## config.mk

```make
export PLATFORM = ihp-sg13g2
export DESIGN_NAME = mdio_prog_counter
export DESIGN_NICKNAME = d
export VERILOG_FILES = /design/src/rtl/mdio_pkg.sv /design/src/rtl/mdio_prog_counter_ch.sv /design/src/rtl/mdio_prog_counter.sv
export SDC_FILE = /design/constraint.sdc
export NUM_CORES = 1
export LEC_CHECK = 0
export ABC_AREA = 1
export BUFFER_PORTS_ARGS = -buffer_cell sg13g2_buf_4
export CAP_MARGIN = 30
export CORE_AREA = 18 18 81 84
export CTS_CLUSTER_SIZE = 4
export DETAILED_ROUTE_END_ITERATION = 7
export DIE_AREA = 0 0 99 102
export PLACE_DENSITY = 0.86
export SYNTH_ARGS = -nofsm -noshare
export SYNTH_HDL_FRONTEND = slang
export SYNTH_SLANG_ARGS = --single-unit
```

## constraint.sdc

```tcl
create_clock -name clk -period 1.2 [get_ports clk]
set_input_delay 0.18 -clock clk [delete_from_list [all_inputs] [get_ports clk]]
set_output_delay 0.18 -clock clk [all_outputs]
set_load 0.1 [all_outputs]
```

## src/rtl/mdio_pkg.sv

```systemverilog
// Shared encodings for the MDIO programmable counter: channel modes and FSM states.
package mdio_pkg;

   typedef enum logic [1:0] {
      MODE_WRAP    = 2'b00,
      MODE_SAT     = 2'b01,
      MODE_ONESHOT = 2'b10,
      MODE_RSVD    = 2'b11
   } mode_e;

   typedef enum logic {
      ST_RUN  = 1'b0,
      ST_DONE = 1'b1
   } state_e;

endpackage : mdio_pkg

```

## src/rtl/mdio_prog_counter_ch.sv

```systemverilog
// One counter channel: clear/load/advance priority with a RUN/DONE FSM.
module mdio_prog_counter_ch
   import mdio_pkg::*;
#(
   parameter int unsigned CNT_WIDTH = 5
) (
   input  logic                 clk,
   input  logic                 rst,
   input  logic                 enable,
   input  logic                 clr,
   input  logic                 load,
   input  logic [CNT_WIDTH-1:0] load_val,
   input  logic [CNT_WIDTH-1:0] term_val,
   input  logic [1:0]           mode,
   output logic [CNT_WIDTH-1:0] cnt,
   output logic                 tc,
   output logic                 done
);

   state_e               state_q;
   logic [CNT_WIDTH-1:0] cnt_q;
   logic                 done_q;
   logic                 hit;
   logic [CNT_WIDTH-1:0] cnt_inc;

   assign hit     = (cnt_q == term_val);
   assign cnt_inc = cnt_q + CNT_WIDTH'(1);

   // Priority: reset, clear (gated by enable), load, then mode-specific advance.
   always_ff @(posedge clk) begin
      if (rst) begin
         state_q <= ST_RUN;
         cnt_q   <= '0;
         done_q  <= 1'b0;
      end else if (clr && enable) begin
         state_q <= ST_RUN;
         cnt_q   <= '0;
         done_q  <= 1'b0;
      end else if (load) begin
         state_q <= ST_RUN;
         cnt_q   <= load_val;
         done_q  <= 1'b0;
      end else if ((state_q == ST_RUN) && enable) begin
         case (mode_e'(mode))
            MODE_SAT: begin
               if (hit) begin
                  state_q <= ST_DONE;
                  done_q  <= 1'b1;
               end else begin
                  cnt_q <= cnt_inc;
               end
            end
            MODE_ONESHOT: begin
               if (hit) begin
                  cnt_q   <= '0;
                  state_q <= ST_DONE;
                  done_q  <= 1'b1;
               end else begin
                  cnt_q <= cnt_inc;
               end
            end
            default: cnt_q <= hit ? '0 : cnt_inc;
         endcase
      end
   end

   assign cnt  = cnt_q;
   assign done = done_q;
   assign tc   = hit;

endmodule : mdio_prog_counter_ch

```

## src/rtl/mdio_prog_counter.sv

```systemverilog
// Multi-channel programmable counter for MDIO framing; channels are fully independent.
module mdio_prog_counter
   import mdio_pkg::*;
#(
   parameter int unsigned CNT_WIDTH = 5,
   parameter int unsigned NUM_CH    = 2
) (
   input  logic                          clk,
   input  logic                          rst,
   input  logic [NUM_CH-1:0]             enable,
   input  logic [NUM_CH-1:0]             clr,
   input  logic [NUM_CH-1:0]             load,
   input  logic [NUM_CH*CNT_WIDTH-1:0]   load_val,
   input  logic [NUM_CH*CNT_WIDTH-1:0]   term_val,
   input  logic [2*NUM_CH-1:0]           mode,
   output logic [NUM_CH*CNT_WIDTH-1:0]   cnt,
   output logic [NUM_CH-1:0]             tc,
   output logic [NUM_CH-1:0]             done
);

   for (genvar i = 0; i < NUM_CH; i++) begin : g_ch
      mdio_prog_counter_ch #(
         .CNT_WIDTH (CNT_WIDTH)
      ) u_ch (
         .clk      (clk),
         .rst      (rst),
         .enable   (enable[i]),
         .clr      (clr[i]),
         .load     (load[i]),
         .load_val (load_val[i*CNT_WIDTH +: CNT_WIDTH]),
         .term_val (term_val[i*CNT_WIDTH +: CNT_WIDTH]),
         .mode     (mode[i*2 +: 2]),
         .cnt      (cnt[i*CNT_WIDTH +: CNT_WIDTH]),
         .tc       (tc[i]),
         .done     (done[i])
      );
   end

endmodule : mdio_prog_counter

```

---- Word level (Yosys, flattened, before mapping) ----
Cells that the tools add are included.
Widths: inputs -> output; s select.
storage, ports and cells
  output and inout port bits .............. 14
  memory bits (read-only) ................. 0
  input port bits ......................... 32
  memories kept ........................... 0
  latch bits .............................. 0
  RAM bits ................................ 0
  logic and storage cells ................. 42
  register bits ........................... 12
operators by class
  muxes and demuxes ....................... 10
  multipliers ............................. 0
  shift operators ......................... 0
  reductions and logical operators ........ 16
  $lt $le $gt $ge ......................... 0
  bitwise gates (word level) .............. 2
  equality and inequality tests ........... 8
  divide/modulo/power cells ............... 0
  $add $sub $neg .......................... 2
operators by type and width
  kind                 count
  $mux 5               10
  $add 5x1->5 const B  2
  $eq 5x5->1           2
  $reduce_or 2->1      4
  $ne 3x3->1 const B   2
  $reduce_and 3->1     2
  $reduce_or 3->1      2
  $eq 2x1->1 const B   2
  $eq 2x2->1 const B   2
  $logic_and 1x1->1    4
  $reduce_and 2->1     2
  $reduce_bool 2->1    2
  $not 1->1            2

---- Longest topological paths before layout ----
Gate-level depths: netlist of run 1.
  depth in word-level cells ............... 5
  depth in mapped cells ................... 9

---- Cells and area by module ----
A second synthesis of run 1 with hierarchy kept.
second synthesis, totals
  cells, all modules ...................... 166
  area, all modules ....................... 1883.3 um2
by module, submodules not included
  module                cells an instance  sequential area each (um2)  instances  area an instance (um2)
  mdio_prog_counter_ch  83                 293.9                       2          941.6

---- Worst setup path before layout of run 1 ----
OpenSTA, ideal clock, no wires.
  path type ............................... register to output
  from .................................... register g_ch[1].u_ch.cnt_q[0]
  to ...................................... output port tc[1]
  required time ........................... 1020 ps
  data arrival time ....................... 1251 ps
  path buffers ............................ 1
  setup slack ............................. -231 ps
  stages on the path, launching flop included .. 6
  cell sequence ........................... dfrbpq_1 -> xnor2_1 -> nor2b_2 -> nand2_1 -> inv_1 -> buf_1
on the way
  longest elaborated chain between the ends .. 1
RTL lines
  item                    line                        text
  from (decl)             mdio_prog_counter_ch.sv:21  logic [CNT_WIDTH-1:0] cnt_q;
  from (signal assigned)  mdio_prog_counter_ch.sv:41  cnt_q <= load_val;
  from (signal assigned)  mdio_prog_counter_ch.sv:50  cnt_q <= cnt_inc;
  from (signal assigned)  mdio_prog_counter_ch.sv:59  cnt_q <= cnt_inc;
  $eq 5x5->1              mdio_prog_counter_ch.sv:26  assign hit = (cnt_q == term_val);
  to (decl)               mdio_prog_counter.sv:17     output logic [NUM_CH-1:0] tc,
No other way between the ends.

---- Worst setup path in the final report of run 1 ----
  from .................................... register g_ch[0].u_ch.cnt_q[1]
  to ...................................... output port tc[0]
on the way
  longest elaborated chain between the ends .. 1
RTL lines
  item                    line
  from (decl)             mdio_prog_counter_ch.sv:21
  from (signal assigned)  mdio_prog_counter_ch.sv:41
  from (signal assigned)  mdio_prog_counter_ch.sv:50
  from (signal assigned)  mdio_prog_counter_ch.sv:59
  $eq 5x5->1              mdio_prog_counter_ch.sv:26
No other way between the ends.

==> impl_summary.md, run 1 <==
Setup path
The kind of capture point of the worst setup path is an output port. The critical path ends at tc[0]. In this run the critical register-to-register path is launched from g_ch[0].u_ch.cnt[1]. The required time of the critical path is 1.02 ns.

Along the worst path, the maximum fanout reaches 6. The worst register-to-register path has a setup slack of roughly 0.14 ns. In this run the worst setup path begins at g_ch[0].u_ch.cnt[1].

The type of origin of the critical path is a flip-flop. The depth of the most critical reg-to-reg path is 8. The critical path is of the flip-flop to output port type. The endpoint arrival time on the critical path is roughly 0.93 ns.

The reg-to-reg critical path endpoint is g_ch[0].u_ch.cnt[4].

Finish
The area used by sequential logic in the layout is a little over 600 um2. In the final design database the tool counted between 200 and 300 nets. The number of antenna diodes in the final layout is 0.

Relative to the synthesized area, the layout overhead comes to 42.4%. The count of cells in the finished layout, fillers not included, comes to approximately 220. The filler cell count in the final layout is 207. The final design area excluding fillers is 2680 um2. The share of final-layout standard cells stronger than drive strength 1 is 0.318. In the final layout, the multi-input gates occupy between 1000 and 1500 um2.

Yosys
In the synthesized netlist, the number of instances is between 150 and 200. The synthesized netlist occupies a cell area of about 1900 um2. In the synthesized netlist, the cells that appear most often are 27 x sg13g2_nand2_1, 22 x sg13g2_nor2_1, 15 x sg13g2_inv_1, 12 x sg13g2_dfrbpq_1, 12 x sg13g2_xnor2_1.

The count of unique library cells instantiated by Yosys is 22. The most frequent cell after synthesis is sg13g2_nand2_1. The synthesized design contains 12 register bits. Among all flip-flop cells after synthesis, the most frequent one is sg13g2_dfrbpq_1. Ranked by total cell area, the synthesized netlist is headed by sg13g2_dfrbpq_1 31%, sg13g2_nand2_1 10%, sg13g2_xnor2_1 9.3%. The mean area per synthesized cell is 12.0 um2. For this run, the number of Yosys warnings is 1.

The sequential-to-total area share from yosys stat is 0.313. The share of synthesized area in the top cell type comes to 0.313. Summed over all instances, the cell type with the most area after synthesis is sg13g2_dfrbpq_1.

Place
The placed cell area is 2600 um2. The global placer's final weighted congestion is ~0.51. The cell count after placement is 210. The final HPWL from detailed placement is 3660 um. The number of buffers inserted by port buffering is between 40 and 50.

Clock network
The clock tree from TritonCTS is done. Clock-pin slew was measured on the worst setup and hold paths at approximately 0.070 ns. The maximum buffer depth of the clock tree is 2. The total clock sinks is 12.

CTS built an H-tree with a depth of 1. The latest clock arrival within the worst-skew pair is approximately 0.16 ns. The tree is rooted in a sg13g2_buf_2. The number of buffers created by CTS is 3. In this run, post-CTS hold repair placed 0 buffers.

Power and ir drop
The switching power share of the total is 0.266. The relative contribution of combinational cells to total power is 0.306. The peak supply drop is about 0.0044 V. For this design the total switching power over the nets is 0.279 mW. In this run the static leakage power is a little over 100 nW.

Of the total power, registers draw 0.563. The internal portion of the total power is 0.768 mW. The total power per unit cell area is around 390 nW/um2.

The clock network fraction of total power is 0.131.

GRT
Entering global routing, the biggest net connects 9 pins. The number of global-route vias before repair is 1060. The number of antenna violations at the first check in global routing was 0. Across every metal layer, demand over resource in global routing totals 0.0605. The wire length of the first global-routing pass is 6870 um. After global routing the overflow that remains totals 0.

Timing
Derived from the worst setup path, the maximum achievable clock frequency is between 0.9 and 1 GHz. The number of max-fanout violations in the final report came to 0. At the pin with the least slew margin, the transition time is between 0.2 and 0.25 ns. The number of hold-slack violations in the final timing report came to 0.

The share of the cycle needed by the critical path after routing is 0.923. Setup total negative slack on the finished layout was measured at 0 ns. Setup violations remaining at the end of the flow were counted as 0.

The clock tree skew after final layout is about 0.0051 ns. Setup repair after global routing left no endpoint under its margin. The routed design could run at a clock period as short as around 1.1 ns.

In this run the tightest slew margin relative to its limit is 0.920. The number of max-slew violations in the final report is 0.

Run
The number of maximum-capacitance constraint violations is 0.

Worst hold path
The hold path startpoint is load[1]. The worst hold path stage count is 2. The worst min-delay path category is primary input to flip-flop.

Die
The floorplan step defined a core boundary enclosing between 4000 and 5000 um2. The number of well-tap cells placed is 0. The vertical die dimension is around 100 um. The floorplan die area is 10100 um2. The total I/O pin count is 46. The width of the die is about 100 um. The total number of placement rows is 17. The initial utilization of the core area, before any placement, comes to 0.469.

Route
The count of nets left with antenna violations once routing finished came out at 0. The average vias per placed instance is between 5 and 6. For this run, design rule violations remaining after detail routing come to 0. The overall via count from detail_route is 1108. Dividing the detail-routed wire length by the instance count gives a little under 20 um. The total wirelength of the detailed-routed design is 4250 um. After the first detailed-routing iteration, the DRC count stood at 59. The number of optimization iterations in the first detailed-route pass is 4.

Outcome
The flow ran to the end, and the final reports show no timing, DRC or antenna violations.
power by group through the flow:
stage          logic, mW  registers [mW]  clock network, mW
2_1_floorplan      0.132           0.667                  0
3_3_place_gp       0.306           0.599                  0
3_5_place_dp       0.312           0.601                  0
4_1_cts            0.313           0.590              0.144
5_1_grt            0.346           0.590              0.161
6_report           0.320           0.589              0.137
layer usage:
layer   vias to the layer above  routed length (um)  track usage
Metal3                       28                1800       0.0832
Metal4                        0                 213            0
Metal2                      472                2240        0.167
Metal1                      608                   -            -
Metal5                        -                   0            0
metrics by stage:
| step | power [mW] | worst slack, ns | util | hold WS, ns |
|---|---|---|---|---|
| global route | 1.10 | 0.00908 | 0.667 | 0.162 |
| CTS | 1.05 | 0.0367 | 0.657 | 0.164 |
| detailed placement | 0.913 | 0.135 | 0.649 | 0.298 |
| floorplan | 0.799 | 0.0936 | - | 0.239 |
| global placement | 0.905 | 0.157 | 0.649 | 0.297 |
| finish | 1.05 | 0.0926 | 0.667 | 0.171 |
layout make-up:
type,count,share of cell area
clock buffers,4,0.0129
flip-flops and latches,12,0.226
multi-input cells,121,0.425
repair buffers,50,0.264
inverters,18,0.0386
tie cells,12,0.0325
repair_timing:
item | in CTS | in global routing
setup endpoints to repair | 0 | 2
setup buffers | 0 | 3
gates resized for setup | 0 | 2
placed cells by master (no fill, tap or decap), types with 3 or more instances in the layout:
master | Yosys | routed
sg13g2_inv_2 | 3 | 3
sg13g2_nor3_1 | 4 | 4
sg13g2_xor2_1 | 4 | 4
sg13g2_nand3b_1 | 6 | 6
sg13g2_dfrbpq_2 | 0 | 10
sg13g2_buf_4 | 1 | 43
sg13g2_nor2b_1 | 6 | 6
sg13g2_buf_2 | 0 | 3
sg13g2_tiehi | 1 | 12
sg13g2_o21ai_1 | 6 | 6
sg13g2_buf_1 | 4 | 6
sg13g2_and2_1 | 3 | 3
sg13g2_nand2_1 | 27 | 27
sg13g2_a21oi_1 | 9 | 9
sg13g2_inv_1 | 15 | 15
sg13g2_xnor2_1 | 12 | 12
sg13g2_nand2_2 | 4 | 4
sg13g2_nor2_1 | 22 | 22
sg13g2_nand3_1 | 11 | 11
flip-flops by register name, indices dropped and copies added (netlist names):
signal	count
g_ch.u_ch.state_q	2
g_ch.u_ch.cnt	10
worst min-delay path by stage:
| stage | endpoint | slack (ns) |
|---|---|---|
| floorplan | g_ch[1].u_ch.state_q | 0.24 |
| global placement | g_ch[0].u_ch.state_q | 0.30 |
| detailed placement | g_ch[1].u_ch.state_q | 0.30 |
| CTS | g_ch[1].u_ch.state_q | 0.16 |
| global route | g_ch[1].u_ch.state_q | 0.16 |
| finish | g_ch[1].u_ch.state_q | 0.17 |
kinds of logic (layout without fill, tap and decap cells):
kind of cell	Yosys count	count (layout)	synth area share
AO/OA/AOI/OAI	15	15	0.0724
XOR/XNOR	16	16	0.124
buffers and inverters	23	72	0.0782
flip-flops	12	12	0.313
other	1	12	0.00386
AND/OR/NAND/NOR	90	90	0.409
worst max-delay path, stage by stage (launching register included):
cell and delay (ns):
sg13g2_dfrbpq_2 0.24, sg13g2_xnor2_1 0.11, sg13g2_nand2_1 0.09, sg13g2_nor2b_2 0.08, sg13g2_and2_1 0.12, sg13g2_buf_8 0.12
Power figures use the tool's default switching activity.
==> run 2: changes to the inputs <==
SETUP_SLACK_MARGIN = 0.5   (was default)
==> impl_summary.md, run 2 (same netlist as run 1, synthesis figures left out) <==
Outcome
The flow ran to the end, and the final reports show no timing, DRC or antenna violations.

Power and ir drop
The sequential fraction of design power came to 0.489 (-0.074). The clock network fraction of total power is 0.120 (-0.011). The total power per unit cell area is 347 nW/um2 (-11%).

The leakage power total is 86.8 nW (-16%). The peak supply drop came to 0.00512 V (+17%). The internal power is 0.861 mW (+12%). The relative contribution of combinational cells to total power is 0.391 (+0.085). The switching power total is 0.334 mW (+20%). The switching power share of the total came to 0.279 (+0.0133).

Die
The total I/O pin count is 46 (unchanged). The number of well-tap cells placed is 0 (unchanged). The total number of placement rows came to 17 (unchanged). The width of the die is 99 um (unchanged). The initial core utilization is 0.469 (unchanged). The vertical die dimension came to 102 um (unchanged).

The floorplan die area was 10100 um2 (unchanged). The area of the core is 4010 um2 (unchanged).

Setup path
The worst setup path is captured at a flip-flop. The endpoint arrival time on the critical path is 1.15 ns (+0.22 ns). The maximum fanout along the worst path is 4 (-2). The required time of the critical path was 1.25 ns (+0.23 ns). The type of origin of the critical path is a flip-flop. The critical path is of the flip-flop to flip-flop type.

Clock network
The clock transition at the register clock pins on the worst setup and hold paths after CTS is 0.07 ns (about the same). The latest clock arrival within the worst-skew pair was 0.17 ns (about the same). TritonCTS built the clock tree. The total clock sinks is 12 (unchanged). In this run the clock root is driven by a sg13g2_buf_2.

The count of H-tree levels built during CTS came to 1 (unchanged). The maximum buffer depth of the clock tree was 2 (unchanged). The total of hold buffers inserted after clock tree synthesis is 0 (unchanged). The number of buffers created by CTS is 3 (unchanged).

Timing
The number of max-slew violations in the final report is 0 (unchanged). The time the worst path needs with I/O delays and setup is 1.10 ns (-0.0107 ns). The number of max-fanout violations in the final report is 0 (unchanged). The measured slew at the worst slew-check pin came to 0.221 ns (+0.0198 ns). The number of hold-slack violations in the final timing report is 0 (unchanged). The share of the cycle needed by the critical path after routing is 0.914 (-0.00891). The maximum clock frequency is 0.912 GHz (+0.98%). The total setup violations reported at the end of the flow is 0 (unchanged). The worst max-slew margin expressed relative to the limit came to 0.912 (-0.00788). Setup repair after global routing could not meet its margin everywhere. The post-route setup TNS is 0 ns (unchanged).

The clock tree skew after final layout was 0.00457 ns (-0.000520 ns).

Route
The count of nets left with antenna violations after detail routing came to 0 (unchanged). The number of optimization iterations in the first detailed-route pass was 4 (unchanged). The post-detailed-route wirelength per cell came to 25.0 um (+28%).

The initial DRC count came to 97 (+64%). The overall via count from detail_route came to 1379 (+24%). The total wirelength of the detailed-routed design is 6060 um (+43%).

The count of unresolved DRC violations after routing is 0 (unchanged). The average vias per placed instance is 5.70 (+12%).

GRT
The number of antenna violations at the first check in global routing is 0 (unchanged). The total global routing overflow is 0 (unchanged). The wire length of the first global-routing pass is 8370 um (+22%). The total global routing track utilization is 0.0758 (+0.0153). The largest net degree at the start of global routing was 9 (unchanged). The number of global-route vias before repair is 1264 (+19%).

Finish
Leaving out fill and tap cells, the most frequent cells in the layout are 36 x sg13g2_buf_4, 17 x sg13g2_nor2_1, 16 x sg13g2_nand2_2. The final instance count without filler cells came to 242 (+12%). Compared with the post-synthesis result, the final layout area differs by 83.0%. The filler cell count in the final layout is 106 (-49%). The library cell used most frequently in the layout, excluding fill and tap cells, is sg13g2_buf_4. The flip-flop count of the largest register, all copies and words added is 10 (unchanged). The share of final-layout standard cells stronger than drive strength 1 came to 0.467 (+0.149). The number of antenna diodes is 0 (unchanged).

The final layout net count is 275 (+10%). The area used by sequential logic in the layout came to 610 um2 (+0.60%). The area of combinational cells with multiple inputs is 1240 um2 (+8.9%).

Place
The final HPWL from detailed placement was 3740 um (+2.2%). The cell count after placement is 210 (unchanged). The global placer's final weighted congestion is 0.498 (-2.5%). The number of buffers inserted by port buffering is 45 (unchanged).

Worst hold path
The worst min-delay path category is primary input to flip-flop.

Run
The number of maximum-capacitance constraint violations is 0 (unchanged).
[run 2: cell count changes in the layout (fill, tap and decap cells not counted), moves of 5 or more]
| cell | previous run | this run |
|---|---|---|
| sg13g2_buf_16 | 0 | 10 |
| sg13g2_buf_1 | 6 | 14 |
| sg13g2_nor2_1 | 22 | 17 |
| sg13g2_buf_2 | 3 | 9 |
| sg13g2_nor2_2 | 2 | 7 |
| sg13g2_nand2_1 | 27 | 15 |
| sg13g2_buf_8 | 2 | 10 |
| sg13g2_buf_4 | 43 | 36 |
| sg13g2_nand2_2 | 4 | 16 |
[run 2: worst max-delay path, stage by stage, from the launching register on]
cell and delay (ns):
sg13g2_dfrbpq_2 0.23, sg13g2_buf_8 0.09, sg13g2_nand3_1 0.09, sg13g2_buf_4 0.10
sg13g2_nor2_2 0.08, sg13g2_xnor2_1 0.08, sg13g2_nor2_1 0.06, sg13g2_nand2_1 0.08
sg13g2_o21ai_1 0.06, sg13g2_nor2_1 0.05, sg13g2_nor2_1 0.06
[run 2: power groups by stage]
| stage | Combinational (mW) | Clock [mW] | Sequential, mW |
|---|---|---|---|
| floorplan | 0.137 | 0 | 0.667 |
| global placement | 0.309 | 0 | 0.600 |
| detailed placement | 0.316 | 0 | 0.600 |
| CTS | 0.428 | 0.144 | 0.583 |
| global route | 0.492 | 0.155 | 0.585 |
| finish | 0.467 | 0.144 | 0.584 |
[run 2: cell type report]
class                           instances  area share
Multi-Input combinational cell        121       0.360
Sequential cell                        12       0.177
Timing Repair Buffer                   75       0.396
Tie cell                               12      0.0253
Clock buffer                            4      0.0100
Inverter                               18      0.0316
[run 2: routing by layer]
layer,up-vias,routed length [um],share of wire,global-route usage
Metal1,660,-,-,-
Metal2,637,3440,0.57,0.215
Metal3,82,2100,0.35,0.0951
Metal4,0,514,0.085,0.00658
Metal5,-,0,0,0
[run 2: timing repair]
| action | CTS | global route |
|---|---|---|
| pin swaps | 17 | 11 |
| setup buffers | 22 | 6 |
| setup endpoints to repair | 26 | 26 |
| resized for setup | 51 | 16 |
[run 2: stage by stage]
step | instance area [um2] | power [mW] | hold WS [ns] | utilization | setup WS [ns]
after global routing | 3440 | 1.23 | 0.160 | 0.858 | 0.0139
final | 3440 | 1.19 | 0.167 | 0.858 | 0.103
after global placement | 2610 | 0.909 | 0.297 | 0.652 | 0.143
after CTS | 3270 | 1.15 | 0.162 | 0.816 | 0.167
after detailed placement | 2610 | 0.916 | 0.310 | 0.652 | 0.109
after floorplan | 2010 | 0.803 | 0.239 | - | 0.113
[run 2: path summary, 6_finish.rpt]
kind	startpoint	to	slack, ns	depth (start not counted)
max reg2reg	g_ch[1].u_ch.cnt[2]	g_ch[1].u_ch.cnt[4]	0.10	10
max	g_ch[1].u_ch.cnt[2]	g_ch[1].u_ch.cnt[4]	0.10	10
min reg2reg	g_ch[0].u_ch.state_q	g_ch[0].u_ch.state_q	0.33	2
min	load[1]	g_ch[1].u_ch.state_q	0.17	2
==> run 3: changes to the inputs <==
CAP_MARGIN = default   (was 30)
GPL_TIMING_DRIVEN = 0   (was default)
==> impl_summary.md, run 3 (same netlist as run 1, synthesis figures left out) <==
Outcome
The flow ran to the end, but the final reports show violations. The checks that failed: negative setup slack.

Die
The total number of placement rows is 17 (unchanged). The area of the core was 4010 um2 (unchanged). The width of the die is 99 um (unchanged). The floorplan die area came to 10100 um2 (unchanged). The vertical die dimension came to 102 um (unchanged).

The number of well-tap cells placed is 0 (unchanged). The total I/O pin count is 46 (unchanged). The initial core utilization is 0.469 (unchanged).

Timing
Setup repair after global routing could not meet its margin everywhere. The share of the cycle needed by the critical path after routing is 1.08 (+0.169). The final worst-path setup slack is -0.0996 ns (-0.203 ns). The time the worst path needs with I/O delays and setup is 1.30 ns (+0.203 ns). The number of hold-slack violations in the final timing report was 0 (unchanged). The post-route setup TNS came to -0.350 ns (-0.350 ns). The number of max-fanout violations in the final report is 0 (unchanged).

The maximum clock frequency was 0.769 GHz (-16%). The worst max-slew margin expressed relative to the limit was 0.899 (-0.0128). The measured slew at the worst slew-check pin is 0.253 ns (+0.0320 ns). The total setup violations reported at the end of the flow is 8 (+8). The clock tree skew after final layout is 0.0244 ns (+0.0198 ns). The worst hold margin is 0.150 ns (-0.0173 ns).

The number of max-slew violations in the final report is 0 (unchanged).

Clock network
The clock transition at the register clock pins on the worst setup and hold paths after CTS was 0.10 ns (+0.03 ns). The maximum buffer depth of the clock tree came to 2 (unchanged). The latest clock arrival within the worst-skew pair was 0.19 ns (+0.02 ns). TritonCTS built the clock tree. The cell at the root of the clock tree is sg13g2_buf_2. The total clock sinks was 12 (unchanged). The count of H-tree levels built during CTS is 1 (unchanged).

The number of buffers created by CTS was 3 (unchanged).

Setup path
The critical path is of the flip-flop to flip-flop type. The worst setup path is launched from a flip-flop. STA classifies the critical path endpoint as a flip-flop. The biggest cell delay along the critical path is 0.22 ns (about the same). The endpoint arrival time on the critical path came to 1.36 ns (+0.21 ns). The required time of the critical path came to 1.26 ns (about the same). The cell class contributing the biggest share of worst-path delay is simple AND/OR/NAND/NOR gates. The slowest stage of the critical path is the sg13g2_dfrbpq_2 cell. The count of buffering cells on the critical path with inverters included was 2 (unchanged).

The maximum fanout along the worst path is 3 (-1). Walking the worst path, the cells encountered are xnor2_1 -> nand2_1 -> nor2b_2 -> buf_2 -> nand3_1 -> buf_2 -> nand2_2 -> o21ai_1 -> nor2_2 -> nor2_2.

Power and ir drop
The clock network fraction of total power came to 0.130 (+0.010). The sequential fraction of design power is 0.477 (-0.012). The overall power after layout came to 1.23 mW (+2.9%). The switching power share of the total was 0.296 (+0.0166). The switching power total is 0.364 mW (+9.0%).

The leakage power total was 81.7 nW (-5.9%). The total power per unit cell area is 344 nW/um2 (-0.95%). The relative contribution of combinational cells to total power is 0.393 (+0.002).

The internal power was 0.865 mW (+0.50%). The peak supply drop is 0.00451 V (-12%).

Finish
The final core area utilization was 0.891 (+0.0330). The share of final-layout standard cells stronger than drive strength 1 was 0.450 (-0.0167). The final instance count without filler cells was 251 (+3.7%). The final layout net count is 284 (+3.3%). The flip-flop count of the largest register, all copies and words added is 10 (unchanged). The top cell types in the final layout, fill and taps aside, are 33 x sg13g2_buf_4, 24 x sg13g2_buf_1, 21 x sg13g2_nand2_1. The number of antenna diodes is 0 (unchanged). The final design area excluding fillers is 3570 um2 (+3.9%). From synthesis to final layout, the design area changed by 90.1%. Leaving out fill and tap cells, the most frequent cell in the layout is sg13g2_buf_4.

The filler cell count in the final layout was 97 (-8.5%).

GRT
The number of antenna violations at the first check in global routing is 0 (unchanged). The wire length of the first global-routing pass was 8600 um (+2.7%). The total global routing overflow is 0 (unchanged). The number of global-route vias before repair is 1278 (+1.1%). The largest net degree at the start of global routing is 9 (unchanged). The total global routing track utilization is 0.0781 (+0.00229).

Route
The highest signal layer in the routed design is Metal4. The total wirelength of the detailed-routed design is 6900 um (+14%). The Metal4 routed wirelength is 614 um (+19%). The post-detailed-route wirelength per cell was 27.5 um (+9.8%). The sum of Metal3 wire segment lengths after detailed routing is 2580 um (+23%).

The average vias per placed instance was 5.98 (+5.0%). The initial DRC count is 191 (+97%). The Metal2 routed wirelength after detailed routing came to 3700 um (+7.7%).

The number of optimization iterations in the first detailed-route pass is 4 (unchanged). The count of nets left with antenna violations after detail routing is 0 (unchanged). The overall via count from detail_route is 1502 (+8.9%).

The count of unresolved DRC violations after routing is 0 (unchanged).

Place
The number of buffers inserted by port buffering is 44 (-2.2%). The global placer's final weighted congestion is 0.494 (-0.62%). The final HPWL from detailed placement is 3780 um (+0.90%). The placed cell area is 2670 um2 (+2.0%).

The worst-case setup slack after placement is 0.0703 ns (-0.0387 ns). The cell count after placement was 214 (+1.9%).

Run
The number of maximum-capacitance constraint violations is 0 (unchanged).

Worst hold path
The worst min-delay path category is primary input to flip-flop.
-- run 3: cell count changes in the layout (fill, tap and decap cells not counted), moves of 2 or more --
cell,delta
sg13g2_nor3_1,+2
sg13g2_nor3_2,-2
sg13g2_buf_1,+10
sg13g2_buf_4,-3
sg13g2_nor2_1,-10
sg13g2_buf_16,+2
sg13g2_nand2_2,-6
sg13g2_nand2_1,+6
sg13g2_nor2_2,+10
-- run 3: layout make-up --
| type | count | area, um2 | share of cell area |
|---|---|---|---|
| Multi-Input combinational cell | 121 | 1230 | 0.345 |
| Tie cell | 12 | 87.1 | 0.0244 |
| Timing Repair Buffer | 79 | 1390 | 0.388 |
| Clock buffer | 4 | 34.5 | 0.00965 |
| Sequential cell | 12 | 610 | 0.171 |
| Inverter | 18 | 112 | 0.0315 |
| Buffer | 5 | 109 | 0.0305 |
-- run 3: per-layer routing --
layer	vias up	track usage
Metal3	118	0.103
Metal2	709	0.219
Metal1	675	-
Metal4	0	0.00282
Metal5	-	0
-- run 3: power groups by stage --
stage          Combinational, mW  Sequential (mW)  Clock [mW]
6_report                   0.483            0.586       0.160
2_1_floorplan              0.137            0.667           0
3_5_place_dp               0.321            0.601           0
5_1_grt                    0.507            0.587       0.176
3_3_place_gp               0.310            0.600           0
4_1_cts                    0.420            0.586       0.146
-- run 3: repair_timing --
item	4_1_cts	5_1_grt
pin swaps	15	17
setup buffers	22	11
hold buffers	0	0
resized for setup	51	27
endpoints found under the setup margin	26	26
-- run 3: final timing paths --
| path | end | slack, ns | startpoint | cells past startpoint |
|---|---|---|---|---|
| hold reg to reg | g_ch[0].u_ch.state_q | 0.34 | g_ch[0].u_ch.state_q | 2 |
| setup / recovery | g_ch[1].u_ch.cnt[3] | -0.1 | g_ch[1].u_ch.cnt[3] | 10 |
| hold / removal | g_ch[0].u_ch.state_q | 0.15 | load[0] | 2 |
| setup reg to reg | g_ch[1].u_ch.cnt[3] | -0.1 | g_ch[1].u_ch.cnt[3] | 10 |
